$ cat src/rtl/mem_addr_gen_pkg.sv
// Shared definitions for the mem_addr_gen block.
//
// Contents:
//   ADDR_WIDTH_DEFAULT - default width of the generated address (33)
//   PASS_WIDTH_DEFAULT - default width of the pass counters (16)
//   state_t            - controller state encoding
//
// Build option: MEM_ADDR_GEN_GAP_EN adds the GAP state, which inserts one
// idle cycle after every transfer. Without it the GAP state does not exist.
package mem_addr_gen_pkg;

    localparam int ADDR_WIDTH_DEFAULT = 33;
    localparam int PASS_WIDTH_DEFAULT = 16;

`ifdef MEM_ADDR_GEN_GAP_EN
    typedef enum logic [1:0] {
        ST_IDLE = 2'd0,
        ST_RUN  = 2'd1,
        ST_DONE = 2'd2,
        ST_GAP  = 2'd3
    } state_t;
`else
    typedef enum logic [1:0] {
        ST_IDLE = 2'd0,
        ST_RUN  = 2'd1,
        ST_DONE = 2'd2
    } state_t;
`endif

endpackage

$ cat src/rtl/mem_addr_gen_if.sv
// Command and address-stream bundle of the mem_addr_gen block.
//
// Signals:
//   start, abort          - sequence control (host -> generator)
//   start_addr, end_addr  - inclusive address range of one pass
//   pass_count            - number of passes to run
//   addr_out, addr_valid  - generated address stream (generator -> sink)
//   addr_ready            - sink accepts the current address
//   busy, done, pass_idx  - status (generator -> host)
//
// Modports:
//   master - host/sink side: drives commands and addr_ready
//   slave  - the generator itself
//
// Build option: MEM_ADDR_GEN_GAP_EN (no effect on this file).
interface mem_addr_gen_if
    import mem_addr_gen_pkg::*;
#(
    parameter int ADDR_WIDTH = ADDR_WIDTH_DEFAULT,
    parameter int PASS_WIDTH = PASS_WIDTH_DEFAULT
);

    logic                  start;
    logic                  abort;
    logic [ADDR_WIDTH-1:0] start_addr;
    logic [ADDR_WIDTH-1:0] end_addr;
    logic [PASS_WIDTH-1:0] pass_count;
    logic [ADDR_WIDTH-1:0] addr_out;
    logic                  addr_valid;
    logic                  addr_ready;
    logic                  busy;
    logic                  done;
    logic [PASS_WIDTH-1:0] pass_idx;

    modport master (
        output start, abort, start_addr, end_addr, pass_count, addr_ready,
        input  addr_out, addr_valid, busy, done, pass_idx
    );

    modport slave (
        input  start, abort, start_addr, end_addr, pass_count, addr_ready,
        output addr_out, addr_valid, busy, done, pass_idx
    );

endinterface

$ cat src/rtl/mem_addr_wrap_cnt.sv
// Loadable, enabled address counter that wraps modulo 2^ADDR_WIDTH and
// flags when it sits on a programmed end value.
//
// Ports:
//   clk      - clock, rising edge
//   rst      - synchronous active-low reset, clears the count
//   load     - load load_val (takes priority over en)
//   load_val - value to load
//   en       - increment by one, wrapping from all-ones to zero
//   end_val  - value compared against the count
//   count    - current count
//   at_end   - count equals end_val
//
// Build option: MEM_ADDR_GEN_GAP_EN (no effect on this file).
module mem_addr_wrap_cnt
    import mem_addr_gen_pkg::*;
#(
    parameter int ADDR_WIDTH = ADDR_WIDTH_DEFAULT
) (
    input  logic                  clk,
    input  logic                  rst,
    input  logic                  load,
    input  logic [ADDR_WIDTH-1:0] load_val,
    input  logic                  en,
    input  logic [ADDR_WIDTH-1:0] end_val,
    output logic [ADDR_WIDTH-1:0] count,
    output logic                  at_end
);

    // The natural overflow of the adder gives the modulo-2^N wrap.
    always_ff @(posedge clk) begin
        if (!rst) begin
            count <= '0;
        end else if (load) begin
            count <= load_val;
        end else if (en) begin
            count <= count + ADDR_WIDTH'(1);
        end
    end

    assign at_end = (count == end_val);

endmodule

$ cat src/rtl/mem_addr_gen.sv
// Multi-pass address sequence generator. On start it latches an inclusive
// address range and a pass count, then streams every address of the range
// (wrapping through zero when end_addr < start_addr) once per pass over a
// valid/ready handshake. A one-cycle done pulse marks the end of the final
// pass; abort returns to IDLE without a done pulse.
//
// Ports:
//   clk - clock, rising edge
//   rst - synchronous active-low reset, overrides every other input
//   bus - mem_addr_gen_if.slave: commands, address stream and status
//
// Build option: MEM_ADDR_GEN_GAP_EN inserts one GAP cycle (addr_valid=0)
// after every transfer except the one that completes the final pass.
module mem_addr_gen
    import mem_addr_gen_pkg::*;
#(
    parameter int ADDR_WIDTH = ADDR_WIDTH_DEFAULT,
    parameter int PASS_WIDTH = PASS_WIDTH_DEFAULT
) (
    input  logic         clk,
    input  logic         rst,
    mem_addr_gen_if.slave bus
);

    state_t                state;
    logic [ADDR_WIDTH-1:0] start_lat;
    logic [ADDR_WIDTH-1:0] end_lat;
    logic [PASS_WIDTH-1:0] passes_lat;
    logic [PASS_WIDTH-1:0] pass_idx;
    logic                  addr_valid;
    logic                  busy;
    logic                  done;

    logic                  xfer;
    logic                  last_pass;
    logic                  cnt_load;
    logic                  cnt_en;
    logic [ADDR_WIDTH-1:0] cnt_load_val;
    logic [ADDR_WIDTH-1:0] addr;
    logic                  at_end;

    assign xfer      = addr_valid && bus.addr_ready;
    // passes_lat is never zero while in RUN, so the subtraction cannot wrap there.
    assign last_pass = (pass_idx == passes_lat - PASS_WIDTH'(1));

    // Counter control is decoded from the same state and inputs the FSM sees,
    // so the address and the FSM registers move on the same edge.
    always_comb begin
        cnt_load     = 1'b0;
        cnt_en       = 1'b0;
        cnt_load_val = bus.start_addr;
        case (state)
            ST_IDLE: begin
                if (bus.start && (bus.pass_count != '0)) begin
                    cnt_load = 1'b1;
                end
            end
            ST_RUN: begin
                if (!bus.abort && xfer) begin
                    if (at_end) begin
                        if (!last_pass) begin
                            cnt_load     = 1'b1;
                            cnt_load_val = start_lat;
                        end
                    end else begin
                        cnt_en = 1'b1;
                    end
                end
            end
            default: begin
            end
        endcase
    end

    mem_addr_wrap_cnt #(
        .ADDR_WIDTH (ADDR_WIDTH)
    ) u_cnt (
        .clk      (clk),
        .rst      (rst),
        .load     (cnt_load),
        .load_val (cnt_load_val),
        .en       (cnt_en),
        .end_val  (end_lat),
        .count    (addr),
        .at_end   (at_end)
    );

    // Latched configuration: only read after start has loaded it, so it
    // carries no reset.
    always_ff @(posedge clk) begin
        if ((state == ST_IDLE) && bus.start) begin
            start_lat  <= bus.start_addr;
            end_lat    <= bus.end_addr;
            passes_lat <= bus.pass_count;
        end
    end

    always_ff @(posedge clk) begin
        if (!rst) begin
            state      <= ST_IDLE;
            pass_idx   <= '0;
            addr_valid <= 1'b0;
            busy       <= 1'b0;
            done       <= 1'b0;
        end else begin
            done <= 1'b0;
            case (state)
                ST_IDLE: begin
                    if (bus.start) begin
                        pass_idx <= '0;
                        busy     <= 1'b1;
                        if (bus.pass_count == '0) begin
                            state <= ST_DONE;
                            done  <= 1'b1;
                        end else begin
                            state      <= ST_RUN;
                            addr_valid <= 1'b1;
                        end
                    end
                end
                ST_RUN: begin
                    if (bus.abort) begin
                        state      <= ST_IDLE;
                        addr_valid <= 1'b0;
                        busy       <= 1'b0;
                    end else if (xfer) begin
                        if (at_end && last_pass) begin
                            state      <= ST_DONE;
                            addr_valid <= 1'b0;
                            done       <= 1'b1;
                        end else begin
                            if (at_end) begin
                                pass_idx <= pass_idx + PASS_WIDTH'(1);
                            end
`ifdef MEM_ADDR_GEN_GAP_EN
                            state      <= ST_GAP;
                            addr_valid <= 1'b0;
`endif
                        end
                    end
                end
`ifdef MEM_ADDR_GEN_GAP_EN
                ST_GAP: begin
                    if (bus.abort) begin
                        state <= ST_IDLE;
                        busy  <= 1'b0;
                    end else begin
                        state      <= ST_RUN;
                        addr_valid <= 1'b1;
                    end
                end
`endif
                // DONE always lasts one cycle; abort here leads to the same place.
                ST_DONE: begin
                    state <= ST_IDLE;
                    busy  <= 1'b0;
                end
                default: begin
                    state      <= ST_IDLE;
                    addr_valid <= 1'b0;
                    busy       <= 1'b0;
                end
            endcase
        end
    end

    assign bus.addr_out   = addr;
    assign bus.addr_valid = addr_valid;
    assign bus.busy       = busy;
    assign bus.done       = done;
    assign bus.pass_idx   = pass_idx;

endmodule

$ cat src/flat_wrapper.sv
// flat-port wrapper written by rule: the top's interface ports become plain ports
module mem_addr_gen_flat import mem_addr_gen_pkg::*;
#(
    parameter int ADDR_WIDTH = ADDR_WIDTH_DEFAULT,
    parameter int PASS_WIDTH = PASS_WIDTH_DEFAULT
)
  (clk, rst, bus_start, bus_abort, bus_start_addr, bus_end_addr, bus_pass_count, bus_addr_ready, bus_addr_out, bus_addr_valid, bus_busy, bus_done, bus_pass_idx);
  mem_addr_gen_if #(.ADDR_WIDTH(ADDR_WIDTH), .PASS_WIDTH(PASS_WIDTH)) bus_i ();
  input  logic clk;
  input  logic rst;
  input wire logic [$bits(bus_i.start)-1:0] bus_start;
  input wire logic [$bits(bus_i.abort)-1:0] bus_abort;
  input wire logic [$bits(bus_i.start_addr)-1:0] bus_start_addr;
  input wire logic [$bits(bus_i.end_addr)-1:0] bus_end_addr;
  input wire logic [$bits(bus_i.pass_count)-1:0] bus_pass_count;
  input wire logic [$bits(bus_i.addr_ready)-1:0] bus_addr_ready;
  output wire logic [$bits(bus_i.addr_out)-1:0] bus_addr_out;
  output wire logic [$bits(bus_i.addr_valid)-1:0] bus_addr_valid;
  output wire logic [$bits(bus_i.busy)-1:0] bus_busy;
  output wire logic [$bits(bus_i.done)-1:0] bus_done;
  output wire logic [$bits(bus_i.pass_idx)-1:0] bus_pass_idx;
  assign bus_i.start = bus_start;
  assign bus_i.abort = bus_abort;
  assign bus_i.start_addr = bus_start_addr;
  assign bus_i.end_addr = bus_end_addr;
  assign bus_i.pass_count = bus_pass_count;
  assign bus_i.addr_ready = bus_addr_ready;
  assign bus_addr_out = bus_i.addr_out;
  assign bus_addr_valid = bus_i.addr_valid;
  assign bus_busy = bus_i.busy;
  assign bus_done = bus_i.done;
  assign bus_pass_idx = bus_i.pass_idx;
  mem_addr_gen #(.ADDR_WIDTH(ADDR_WIDTH), .PASS_WIDTH(PASS_WIDTH)) u_core (.clk(clk), .rst(rst), .bus(bus_i));
endmodule
$ cat config.mk
export PLATFORM = ihp-sg13g2
export DESIGN_NAME = mem_addr_gen_flat
export DESIGN_NICKNAME = d
export VERILOG_FILES = /design/src/rtl/mem_addr_gen_pkg.sv /design/src/rtl/mem_addr_gen_if.sv /design/src/rtl/mem_addr_wrap_cnt.sv /design/src/rtl/mem_addr_gen.sv /design/src/flat_wrapper.sv
export SDC_FILE = /design/constraint.sdc
export NUM_CORES = 1
export LEC_CHECK = 0
export BUFFER_PORTS_ARGS = -buffer_cell sg13g2_buf_1
export CORE_MARGIN = 20
export CORE_UTILIZATION = 40
export CTS_BUF_LIST = sg13g2_buf_4 sg13g2_buf_8
export DETAILED_ROUTE_END_ITERATION = 16
export PLACE_DENSITY = 0.64
export SLEW_MARGIN = 20
export SYNTH_ARGS = -nofsm -noshare
export SYNTH_HDL_FRONTEND = slang
export SYNTH_SLANG_ARGS = --single-unit
$ cat constraint.sdc
create_clock -name clk -period 2.2 [get_ports clk]
set_clock_uncertainty 0.15 [all_clocks]
set_input_delay 0.44 -clock clk [delete_from_list [all_inputs] [get_ports clk]]
set_output_delay 0.44 -clock clk [all_outputs]
set_load 0.02 [all_outputs]
==> Yosys cells after proc, flatten, opt, wreduce, memory -nomap -nowiden <==
Index checks and enable logic that the tools add are counted.
{ "word_totals": {"regBits": 136, "inputBits": 87, "output_inout_bits": 52, "word_cells": 82} }
{ "classes": {"add_sub_neg": 3, "eq_ne": 13, "n_mux": 41, "n_bitwise": 1, "n_reduce_logical": 15} }
{ "ops": {"columns": ["cell", "n"], "rows": [
  ["33-bit 2-to-1 mux", 6],
  ["16-bit 2-to-1 mux", 5],
  ["33-bit by 1-bit adder with 33-bit output, second input constant", 1],
  ["33-bit equality test", 1],
  ["16-bit case mux with 2 select lines", 1],
  ["1-bit 2-to-1 mux", 19],
  ["16-bit by 1-bit adder with 16-bit output, second input constant", 1],
  ["16-bit equality test", 1],
  ["16-bit logical NOT", 1],
  ["16-bit nonzero test", 1],
  ["16-bit by 1-bit subtractor with 16-bit output, second input constant", 1],
  ["2-bit 2-to-1 mux", 5],
  ["2-bit inequality test, second input constant", 5],
  ["3-bit by 2-bit inequality test with 1-bit output, second input constant", 2],
  ["1-bit case mux with 2 select lines", 3],
  ["6-bit AND reduction", 1],
  ["1-bit logical AND", 5],
  ["5-bit AND reduction", 1],
  ["2-bit by 1-bit inequality test with 1-bit output, second input constant", 2],
  ["2-bit case mux with 2 select lines", 1],
  ["2-bit nonzero test", 2],
  ["1-bit case mux with 3 select lines", 1],
  ["3-bit AND reduction", 1],
  ["2-bit by 1-bit equality test with 1-bit output, second input constant", 1],
  ["other kinds (5)", 5]
]} }

==> Logic depth before layout (Yosys ltp) <==
Gate-level depths: netlist of the first run.
{ "depth": {"word_depth": 7, "depth_mapped": 14, "ltp_nobuf": 8} }

==> By module <==
Synthesis of the first run repeated with hierarchy kept, for this count alone.
{ "hier_totals": {"cells_unflattened": 728, "hier_area_um2": 13749.4} }
{ "by_module_without_submodules": {"columns": ["module", "instances", "cells_each", "area_per_inst_um2", "seq_area_each_um2"], "rows": [
  ["mem_addr_gen", 1, 455, 9545.4, 5045.8],
  ["mem_addr_wrap_cnt", 1, 273, 4204.0, 1616.6]
]} }

==> Worst setup path before layout of the first run <==
No wires, ideal clock.
{ "synth_timing": {"path_kind": "reg2reg", "startpoint": "reg u_core.passes_lat[6]", "endpoint": "reg u_core.u_cnt.count[20]", "arrival_time_ns": 1.748, "t_required_ns": 1.912, "slack_ns": 0.164, "path_stages_with_launch": 13, "path_buffers": 4, "synth_period_minus_slack_ns": 2.036, "cell_sequence": "dfrbpq_1 -> buf_4 -> or4_1 -> buf_2 -> or4_1 -> mux2_1 -> a221oi_1 -> and4_1 -> buf_8 -> buf_8 -> o21ai_1 -> a21o_1 -> a221oi_1"} }
{ "synth_between": {"elab_chain_cells": 7, "word_cells_on_any_way": 12, "cone_classes": "1 x add/sub; 1 x eq/ne; 9 x mux; 1 x reduce/logical"} }
{ "synth_rtl": {"columns": ["item", "line_no", "text"], "rows": [
  ["from (decl)", "mem_addr_gen.sv:28", "logic [PASS_WIDTH-1:0] passes_lat;"],
  ["from (signal assigned)", "mem_addr_gen.sv:94", "passes_lat <= bus.pass_count;"],
  ["16-bit by 1-bit subtractor with 16-bit output (*)", "mem_addr_gen.sv:44", "assign last_pass = (pass_idx == passes_lat - PASS_WIDTH'(1));"],
  ["16-bit equality test (*)", "mem_addr_gen.sv:44", null],
  ["1-bit 2-to-1 mux or 33-bit 2-to-1 mux (tied branches)", "mem_addr_gen.sv:61", "if (!last_pass) begin"],
  ["1-bit 2-to-1 mux or 33-bit 2-to-1 mux (tied branches)", "mem_addr_gen.sv:60", "if (at_end) begin"],
  ["1-bit 2-to-1 mux or 33-bit 2-to-1 mux (tied branches)", "mem_addr_gen.sv:59", "if (!bus.abort && xfer) begin"],
  ["1-bit case mux with 2 select lines or 33-bit 2-to-1 mux (tied branches)", "mem_addr_gen.sv:52", "case (state)"],
  ["33-bit 2-to-1 mux or 2-bit nonzero test (tied branches)", null, null],
  ["to (signal assigned)", "mem_addr_wrap_cnt.sv:35", "count <= load_val;"],
  ["to (signal assigned)", "mem_addr_wrap_cnt.sv:37", "count <= count + ADDR_WIDTH'(1);"],
  ["to (decl)", "mem_addr_wrap_cnt.sv:26", "output logic [ADDR_WIDTH-1:0] count,"]
]} }
Mark *: on every way between the ends. The rest lies on a longest branch, timed or not.
A chain may end at the register's enable or synchronous reset.

==> Worst setup path in the final report of the first run <==
{ "layout_timing": {"startpoint": "reg u_core.passes_lat[3]", "endpoint": "reg u_core.u_cnt.count[12]"} }
The elaborated chain is that of the path after synthesis.

==> out/summary.txt, run 1 <==
Cell Pwr Density -> 376 nW/µm²
cell taking the most area after synthesis -> dfrbpq_1
dpl hpwl -> 28500 µm
routed wire length -> 35000 µm
largest net degree at the start of global routing -> 17
DIE AREA -> 52900 µm²
Die H -> 230 µm
# rows -> 49
Worst-Skew Late Latency -> 0.30 ns
WL Metal3 -> 16900 µm
Worst slew margin -> 0.885
H-tree levels -> 5
crit-path max FO -> 7
Top-Level Pins -> 139
RSZ-0062 raised after global routing -> true
Leak -> 1130 nW
Max Clock Freq -> 0.467 GHz
Final min period -> 2.14 ns
Synth area leaders -> dfrbpq_1 (46%), mux2_1 (11%), xnor2_1 (4.2%)
mapped cell area -> 14400 µm²
Hold Slack -> 0.149 ns
Placeable Area -> 35100 µm²
ratio of cells with drive above 1 in the final layout -> 0.100
synth cell count leaders -> dfrbpq_1 (136), mux2_1 (89), o21ai_1 (60)
critical setup path kind -> flip-flop to flip-flop
WL Metal4 -> 777 µm
Worst EP required -> 2.19 ns
FILL cells -> 2014
count of unique library cells instantiated by Yosys -> 36
FF+latch count, synth -> 136
DR iter-0 viols -> 354
die width -> 230 µm
via count -> 7175
max-slew violations -> 0
Top FF cell, synth -> dfrbpq_1
synthesis warning total -> 1
nets@finish -> 1327
failing checks -> fanout limit
CTS tree -> built
drt drc -> 0
Setup crit start kind -> flip-flop
max-fanout violation count -> 1
Tap Count -> 0
Place WS -> -0.201 ns
register area share after synthesis -> 0.462
clock buffer count from CTS -> 49
setup violators final -> 0
maximum clock insertion buffer count -> 3
Worst-Margin Slew -> 0.288 ns
Clock Sinks -> 136
Final GP Congestion -> 0.517
cts hold-fix bufs -> 0
initial core utilization -> 0.411
CTS Root Cell -> buf_8
GRT Total Usage -> 0.0879
status -> finished, violations left
Port Buffers -> 138
maximum vdd drop -> 5700 µV
Post-DRT Antenna Nets -> 0
kind of end point of the critical path -> flip-flop
first-pass GRT wire length -> 52200 µm
P&R area growth vs syn -> 29.3%
fin crit share -> 0.973
WL per Instance -> 28.1 µm
Worst-path clk slew -> 0.03 ns
Via density -> 5.76
remaining global-route overflow -> 0
vias in the first global route -> 7446
top-count cell post-synth -> dfrbpq_1
CP arrival -> 2.13 ns
DRT Metal2 WL -> 17300 µm
Max Cap Viol -> 0
Mapped Cells -> 831
Final WS setup -> 0.0594 ns
antenna violations before repair -> 0
Pre-antenna DRT Iters -> 6
area share of the largest cell type after synthesis -> 0.462
Antenna Cells -> 0
Hold Fails Final Rpt -> 0
synthesized area per cell -> 17.4 µm²
HP Class -> flip-flop to flip-flop
final cells by class:
| type | instances | area [µm²] | area share |
|---|---|---|---|
| Inverter | 42 | 229 | 0.0123 |
| Clock inverter | 8 | 43.5 | 0.00233 |
| Tie cell | 136 | 987 | 0.0529 |
| Sequential cell | 136 | 6670 | 0.357 |
| Multi-Input combinational cell | 577 | 6910 | 0.370 |
| Timing Repair Buffer | 298 | 2670 | 0.143 |
| Clock buffer | 49 | 1160 | 0.0619 |
stage by stage:
step	cells	utilization	setup TNS, ns	total power (W)	cell area [µm²]
global route	1246	0.531	-0.774	0.00725	18700
global placement	1174	0.484	-2.44	0.00451	17000
CTS	1232	0.519	0	0.00700	18200
finish	1246	0.531	0	0.00701	18700
floorplan	966	-	0	0.00426	15400
detailed placement	1174	0.484	-3.55	0.00453	17000
critical path, cell delays in order, from the launching register on:
cell and delay (ns):
dfrbpq_2 0.18, or4_1 0.28, or4_1 0.26, mux2_1 0.16
a221oi_1 0.16, buf_2 0.12, and4_1 0.18, buf_8 0.11
o21ai_1 0.08, a21o_1 0.12, a221oi_1 0.16
cell families (layout without fill, tap and decap cells):
family / count (synthesis) / count (layout) / synth area share
AOI/OAI and AO/OA: 153 / 153 / 0.114
xor gates and xnor gates: 49 / 49 / 0.0493
buffers and inverters: 117 / 397 / 0.0666
DFF: 136 / 136 / 0.462
muxes: 89 / 89 / 0.112
other: 1 / 136 / 0.000503
and+or+nand+nor: 286 / 286 / 0.196
cell usage in the layout (no fill, tap or decap), drive strengths merged:
cell type / n
nand2: 33
a21o: 13
a21oi: 38
nand3b: 18
nand4: 21
nand3: 29
o21ai: 60
or3: 19
or2: 11
and2: 20
a221oi: 34
xnor2: 42
nor3: 27
dfrbpq: 136
xor2: 7
nand2b: 34
buf: 347
and3: 6
mux2: 89
tiehi: 136
a22oi: 8
nor4: 16
inv: 50
or4: 7
nor2: 31
and4: 6
nor2b: 8
per-layer routing:
| layer | up-vias | share of wire | global-route usage |
|---|---|---|---|
| Metal5 | - | 0 | 0 |
| Metal4 | 0 | 0.022 | 0.000417 |
| Metal3 | 147 | 0.48 | 0.152 |
| Metal2 | 3275 | 0.49 | 0.205 |
| Metal1 | 3753 | - | - |
registers in the layout, indices dropped and copies added (netlist names):
signal	cells
u_core.bus.addr_valid	1
u_core.bus.busy	1
u_core.bus.done	1
u_core.bus.pass_idx	16
u_core.end_lat	33
u_core.passes_lat	16
u_core.start_lat	33
u_core.state	2
u_core.u_cnt.count	33
timing repair:
item                       CTS  global route
resized for setup            1            43
setup endpoints to repair   34            49
setup buffers                1            15
pin swaps                    1            55
power by group:
group	switching [W]	internal (W)	total, W
Sequential	0.000114	0.00363	0.00375
Combinational	0.000401	0.000390	0.000790
Clock	0.000833	0.00164	0.00247
final timing paths:
path / startpoint / end / slack [ns] / cells after the start
setup reg to reg: u_core.passes_lat[3] / u_core.u_cnt.count[12] / 0.06 / 10
hold reg to reg: u_core.start_lat[16] / u_core.start_lat[16] / 0.15 / 2
hold / removal: u_core.start_lat[16] / u_core.start_lat[16] / 0.15 / 2
setup / recovery: u_core.passes_lat[3] / u_core.u_cnt.count[12] / 0.06 / 10
Note: power is estimated with default switching activity, not from simulation.
==> inputs of run 2 (changes only) <==
PLACE_DENSITY = 0.61   (was 0.64)
clock period = 2.7 ns   (was 2.2 ns; I/O delays follow)
==> out/summary.txt, run 2 (synthesized netlist as in run 1, its figures left out) <==
GRT Total Usage -> 0.0867
Antenna Cells -> 0
DR iter-0 viols -> 316
Final GP Congestion -> 0.517
CP arrival -> 2.47 ns
Setup crit start kind -> flip-flop
setup violators final -> 0
Max Clock Freq -> 0.409 GHz
maximum vdd drop -> 6420 µV
Layout Utilization -> 0.499
kind of end point of the critical path -> flip-flop
Die H -> 230 µm
setup_tns -> 0 ns
via count -> 6899
Placeable Area -> 35100 µm²
cts hold-fix bufs -> 0
failing checks -> fanout limit
Final WS setup -> 0.255 ns
Leak -> 1180 nW
most frequent cells in the layout -> buf_1 (217), dfrbpq_1 (136), tiehi (136)
status -> finished, violations left
vias in the first global route -> 7163
Top-Level Pins -> 139
ratio of cells with drive above 1 in the final layout -> 0.0555
HP Class -> flip-flop to flip-flop
maximum clock insertion buffer count -> 3
largest net degree at the start of global routing -> 17
Post-CTS Resized -> 0
Hold Fails Final Rpt -> 0
crit-path max FO -> 8
H-tree levels -> 5
design area -> 17500 µm²
overall power -> 0.00567 W
Worst slew margin -> 0.872
Clock Sinks -> 136
nets@finish -> 1252
Place WS -> 0.139 ns
remaining global-route overflow -> 0
Final min period -> 2.44 ns
Max Cap Viol -> 0
die width -> 230 µm
WL per Instance -> 29.3 µm
CTS Root Cell -> buf_8
critical setup path kind -> flip-flop to flip-flop
drt drc -> 0
Post-CTS Setup Bufs -> 0
RSZ-0062 raised after global routing -> false
Port Buffers -> 138
max-slew violations -> 0
Worst-Skew Late Latency -> 0.31 ns
fin crit share -> 0.906
Worst-Margin Slew -> 0.321 ns
clock buffer count from CTS -> 49
Pre-antenna DRT Iters -> 5
initial core utilization -> 0.411
Tap Count -> 0
# rows -> 49
DIE AREA -> 52900 µm²
max-fanout violation count -> 1
antenna violations before repair -> 0
FILL cells -> 2096
Cell Pwr Density -> 324 nW/µm²
routed wire length -> 34300 µm
dpl hpwl -> 27400 µm
Worst EP required -> 2.73 ns
Via density -> 5.89
P&R area growth vs syn -> 21.3%
first-pass GRT wire length -> 50800 µm
Regs by FF count -> u_core.end_lat (33), u_core.start_lat (33), u_core.u_cnt.count (33)
Post-DRT Antenna Nets -> 0
commonest non-fill, non-tap cell in the layout -> buf_1
Worst-path clk slew -> 0.02 ns
CTS tree -> built
dpl cell area -> 16300 µm²
-- run 2: path summary, 6_finish.rpt --
check	start	end	slack [ns]	depth (start not counted)
max	u_core.passes_lat[0]	u_core.u_cnt.count[31]	0.26	11
min	u_core.start_lat[16]	u_core.start_lat[16]	0.15	2
max reg2reg	u_core.passes_lat[0]	u_core.u_cnt.count[31]	0.26	11
min reg2reg	u_core.start_lat[16]	u_core.start_lat[16]	0.15	2
-- run 2: report_power, final --
part,internal (W),switching [W]
clock network,0.00133,0.000698
logic,0.000275,0.000290
registers,0.00296,0.000108
-- run 2: final cells by class --
type,count,area [µm²],area share
multi-input cells,577,6800,0.388
inverters,42,229,0.0131
clock buffers,49,1160,0.0660
clock inverters,8,43.5,0.00249
repair buffers,223,1630,0.0931
flip-flops and latches,136,6660,0.381
tie cells,136,987,0.0564
-- run 2: through the flow --
| step | instances | hold slack, ns |
|---|---|---|
| after global routing | 1171 | 0.166 |
| after detailed placement | 1114 | 0.146 |
| final | 1171 | 0.152 |
| after floorplan | 966 | 0.129 |
| after CTS | 1171 | 0.155 |
| after global placement | 1114 | 0.143 |
-- run 2: metal layers --
| metal | wire length, µm | GRT usage | part of all wire |
|---|---|---|---|
| Metal4 | 589 | 0 | 0.017 |
| Metal3 | 17000 | 0.152 | 0.49 |
| Metal5 | 43 | 0 | 0.0013 |
| Metal2 | 16700 | 0.199 | 0.49 |
-- run 2: critical path, stage by stage (launching register included) --
cell      delay, ns
dfrbpq_1       0.22
or4_1          0.32
or4_1          0.26
nor4_2         0.17
or3_2          0.16
nand4_1        0.22
buf_2          0.19
buf_1          0.17
buf_1          0.13
a21oi_1        0.10
a21oi_1        0.12
a21oi_1        0.09
==> inputs of run 3 (changes only) <==
CELL_PAD_IN_SITES_DETAIL_PLACEMENT = 1   (was unset)
CELL_PAD_IN_SITES_GLOBAL_PLACEMENT = 1   (was unset)
PLACE_DENSITY = 0.73   (was 0.61)
==> out/summary.txt, run 3 (synthesized netlist as in run 1, its figures left out) <==
status -> finished, violations left
failing checks -> fanout limit
CP arrival -> 2.57 ns
most frequent cells in the layout -> buf_1 (221), dfrbpq_1 (136), tiehi (136)
Place WS -> 0.0937 ns
Setup crit start kind -> flip-flop
Layout Utilization -> 0.499
maximum vdd drop -> 3920 µV
antenna violations before repair -> 0
ratio of cells with drive above 1 in the final layout -> 0.0553
CP max stage cell -> or4_1
Clock Sinks -> 136
Antenna Cells -> 0
Pre-antenna DRT Iters -> 4
Max Cap Viol -> 0
Post-CTS Setup Bufs -> 0
commonest non-fill, non-tap cell in the layout -> buf_1
die width -> 230 µm
critical path's top delay family -> simple AND/OR/NAND/NOR gates
Max Clock Freq -> 0.390 GHz
vias in the first global route -> 7489
Worst-Skew Late Latency -> 0.31 ns
initial core utilization -> 0.411
max-slew violations -> 0
CTS Root Cell -> buf_8
Post-CTS Resized -> 0
Placeable Area -> 35100 µm²
Final WS setup -> 0.138 ns
Leak -> 1080 nW
beginning of the critical path -> u_core.passes_lat[0]
stages on the worst setup path -> 9
Worst-path clk slew -> 0.02 ns
Worst slew margin -> 0.825
drt drc -> 0
first-pass GRT wire length -> 54300 µm
remaining global-route overflow -> 0
DR iter-0 viols -> 268
clock buffer count from CTS -> 49
worst-path cell chain -> or4_1 > or4_1 > mux2_1 > a221oi_1 > and4_1 > buf_1 > o21ai_1 > a21o_1 > a221oi_1
setup violators final -> 0
Hold Fails Final Rpt -> 0
DIE AREA -> 52900 µm²
Crit path buffers/inverters -> 1
cts hold-fix bufs -> 0
kind of end point of the critical path -> flip-flop
Regs by FF count -> u_core.end_lat (33), u_core.start_lat (33), u_core.u_cnt.count (33)
r2r startpoint -> u_core.passes_lat[0]
GRT Total Usage -> 0.0920
Final GP Congestion -> 0.517
r2r endpoint -> u_core.u_cnt.count[10]
Post-Layout Cell Count -> 1175
Final min period -> 2.56 ns
setup_tns -> 0 ns
# rows -> 49
slowest cell delay on critical path -> 0.34 ns
flop2flop setup slack -> 0.14 ns
Port Buffers -> 138
routed wire length -> 36400 µm
worst-case reg-to-reg path depth -> 9
Top-Level Pins -> 139
CTS tree -> built
via count -> 6920
RSZ-0062 raised after global routing -> false
fin crit share -> 0.949
WL per Instance -> 31.0 µm
Inst Count DP -> 1118
Worst setup endpoint -> u_core.u_cnt.count[10]
max-fanout violation count -> 1
H-tree levels -> 5
nets@finish -> 1256
critical setup path kind -> flip-flop to flip-flop
largest net degree at the start of global routing -> 17
dpl hpwl -> 29500 µm
Post-DRT Antenna Nets -> 0
P&R area growth vs syn -> 21.5%
Via density -> 5.89
Hold Slack -> 0.159 ns
crit-path max FO -> 8
Worst-Margin Slew -> 0.438 ns
maximum clock insertion buffer count -> 3
Cell Pwr Density -> 324 nW/µm²
Worst EP required -> 2.71 ns
HP Class -> flip-flop to flip-flop
Tap Count -> 0
Die H -> 230 µm
[run 3: through the flow]
stage | power [W] | area (µm²)
after CTS | 0.00569 | 17500
after detailed placement | 0.00367 | 16300
after floorplan | 0.00347 | 15400
final | 0.00568 | 17500
after global placement | 0.00365 | 16300
after global routing | 0.00587 | 17500
[run 3: tightest hold or removal path: stages, from the launching register on]
cell and delay (ns):
dfrbpq_1 0.16, inv_1 0.05, o21ai_1 0.06
[run 3: how the worst min path moves through the flow]
stage / to / start / cells after the start / slack [ns]
after global routing: u_core.start_lat[3] / u_core.start_lat[3] / 1 / 0.18
after detailed placement: u_core.bus.busy / u_core.bus.busy / 2 / 0.15
after floorplan: u_core.start_lat[0] / u_core.start_lat[0] / 2 / 0.13
final: u_core.start_lat[16] / u_core.start_lat[16] / 2 / 0.16
after CTS: u_core.bus.busy / u_core.bus.busy / 2 / 0.16
after global placement: u_core.start_lat[0] / u_core.start_lat[0] / 2 / 0.15
[run 3: final cells by class]
type	instances	area, µm²
clock buffers	49	1160
fillers	2411	17600
flip-flops and latches	136	6660
tie cells	136	987
clock inverters	8	43.5
multi-input cells	577	6800
repair buffers	227	1660
inverters	42	229
[run 3: metal layers]
| layer | track usage | share of wire | wire (µm) |
|---|---|---|---|
| Metal5 | 0 | 0 | 0 |
| Metal3 | 0.155 | 0.48 | 17400 |
| Metal4 | 0 | 0.0087 | 316 |
| Metal2 | 0.219 | 0.51 | 18700 |
[run 3: where the power goes]
group          internal, W  switching, W  total (W)
sequential         0.00296      0.000110    0.00307
clock              0.00133      0.000690    0.00203
combinational     0.000277      0.000305   0.000582
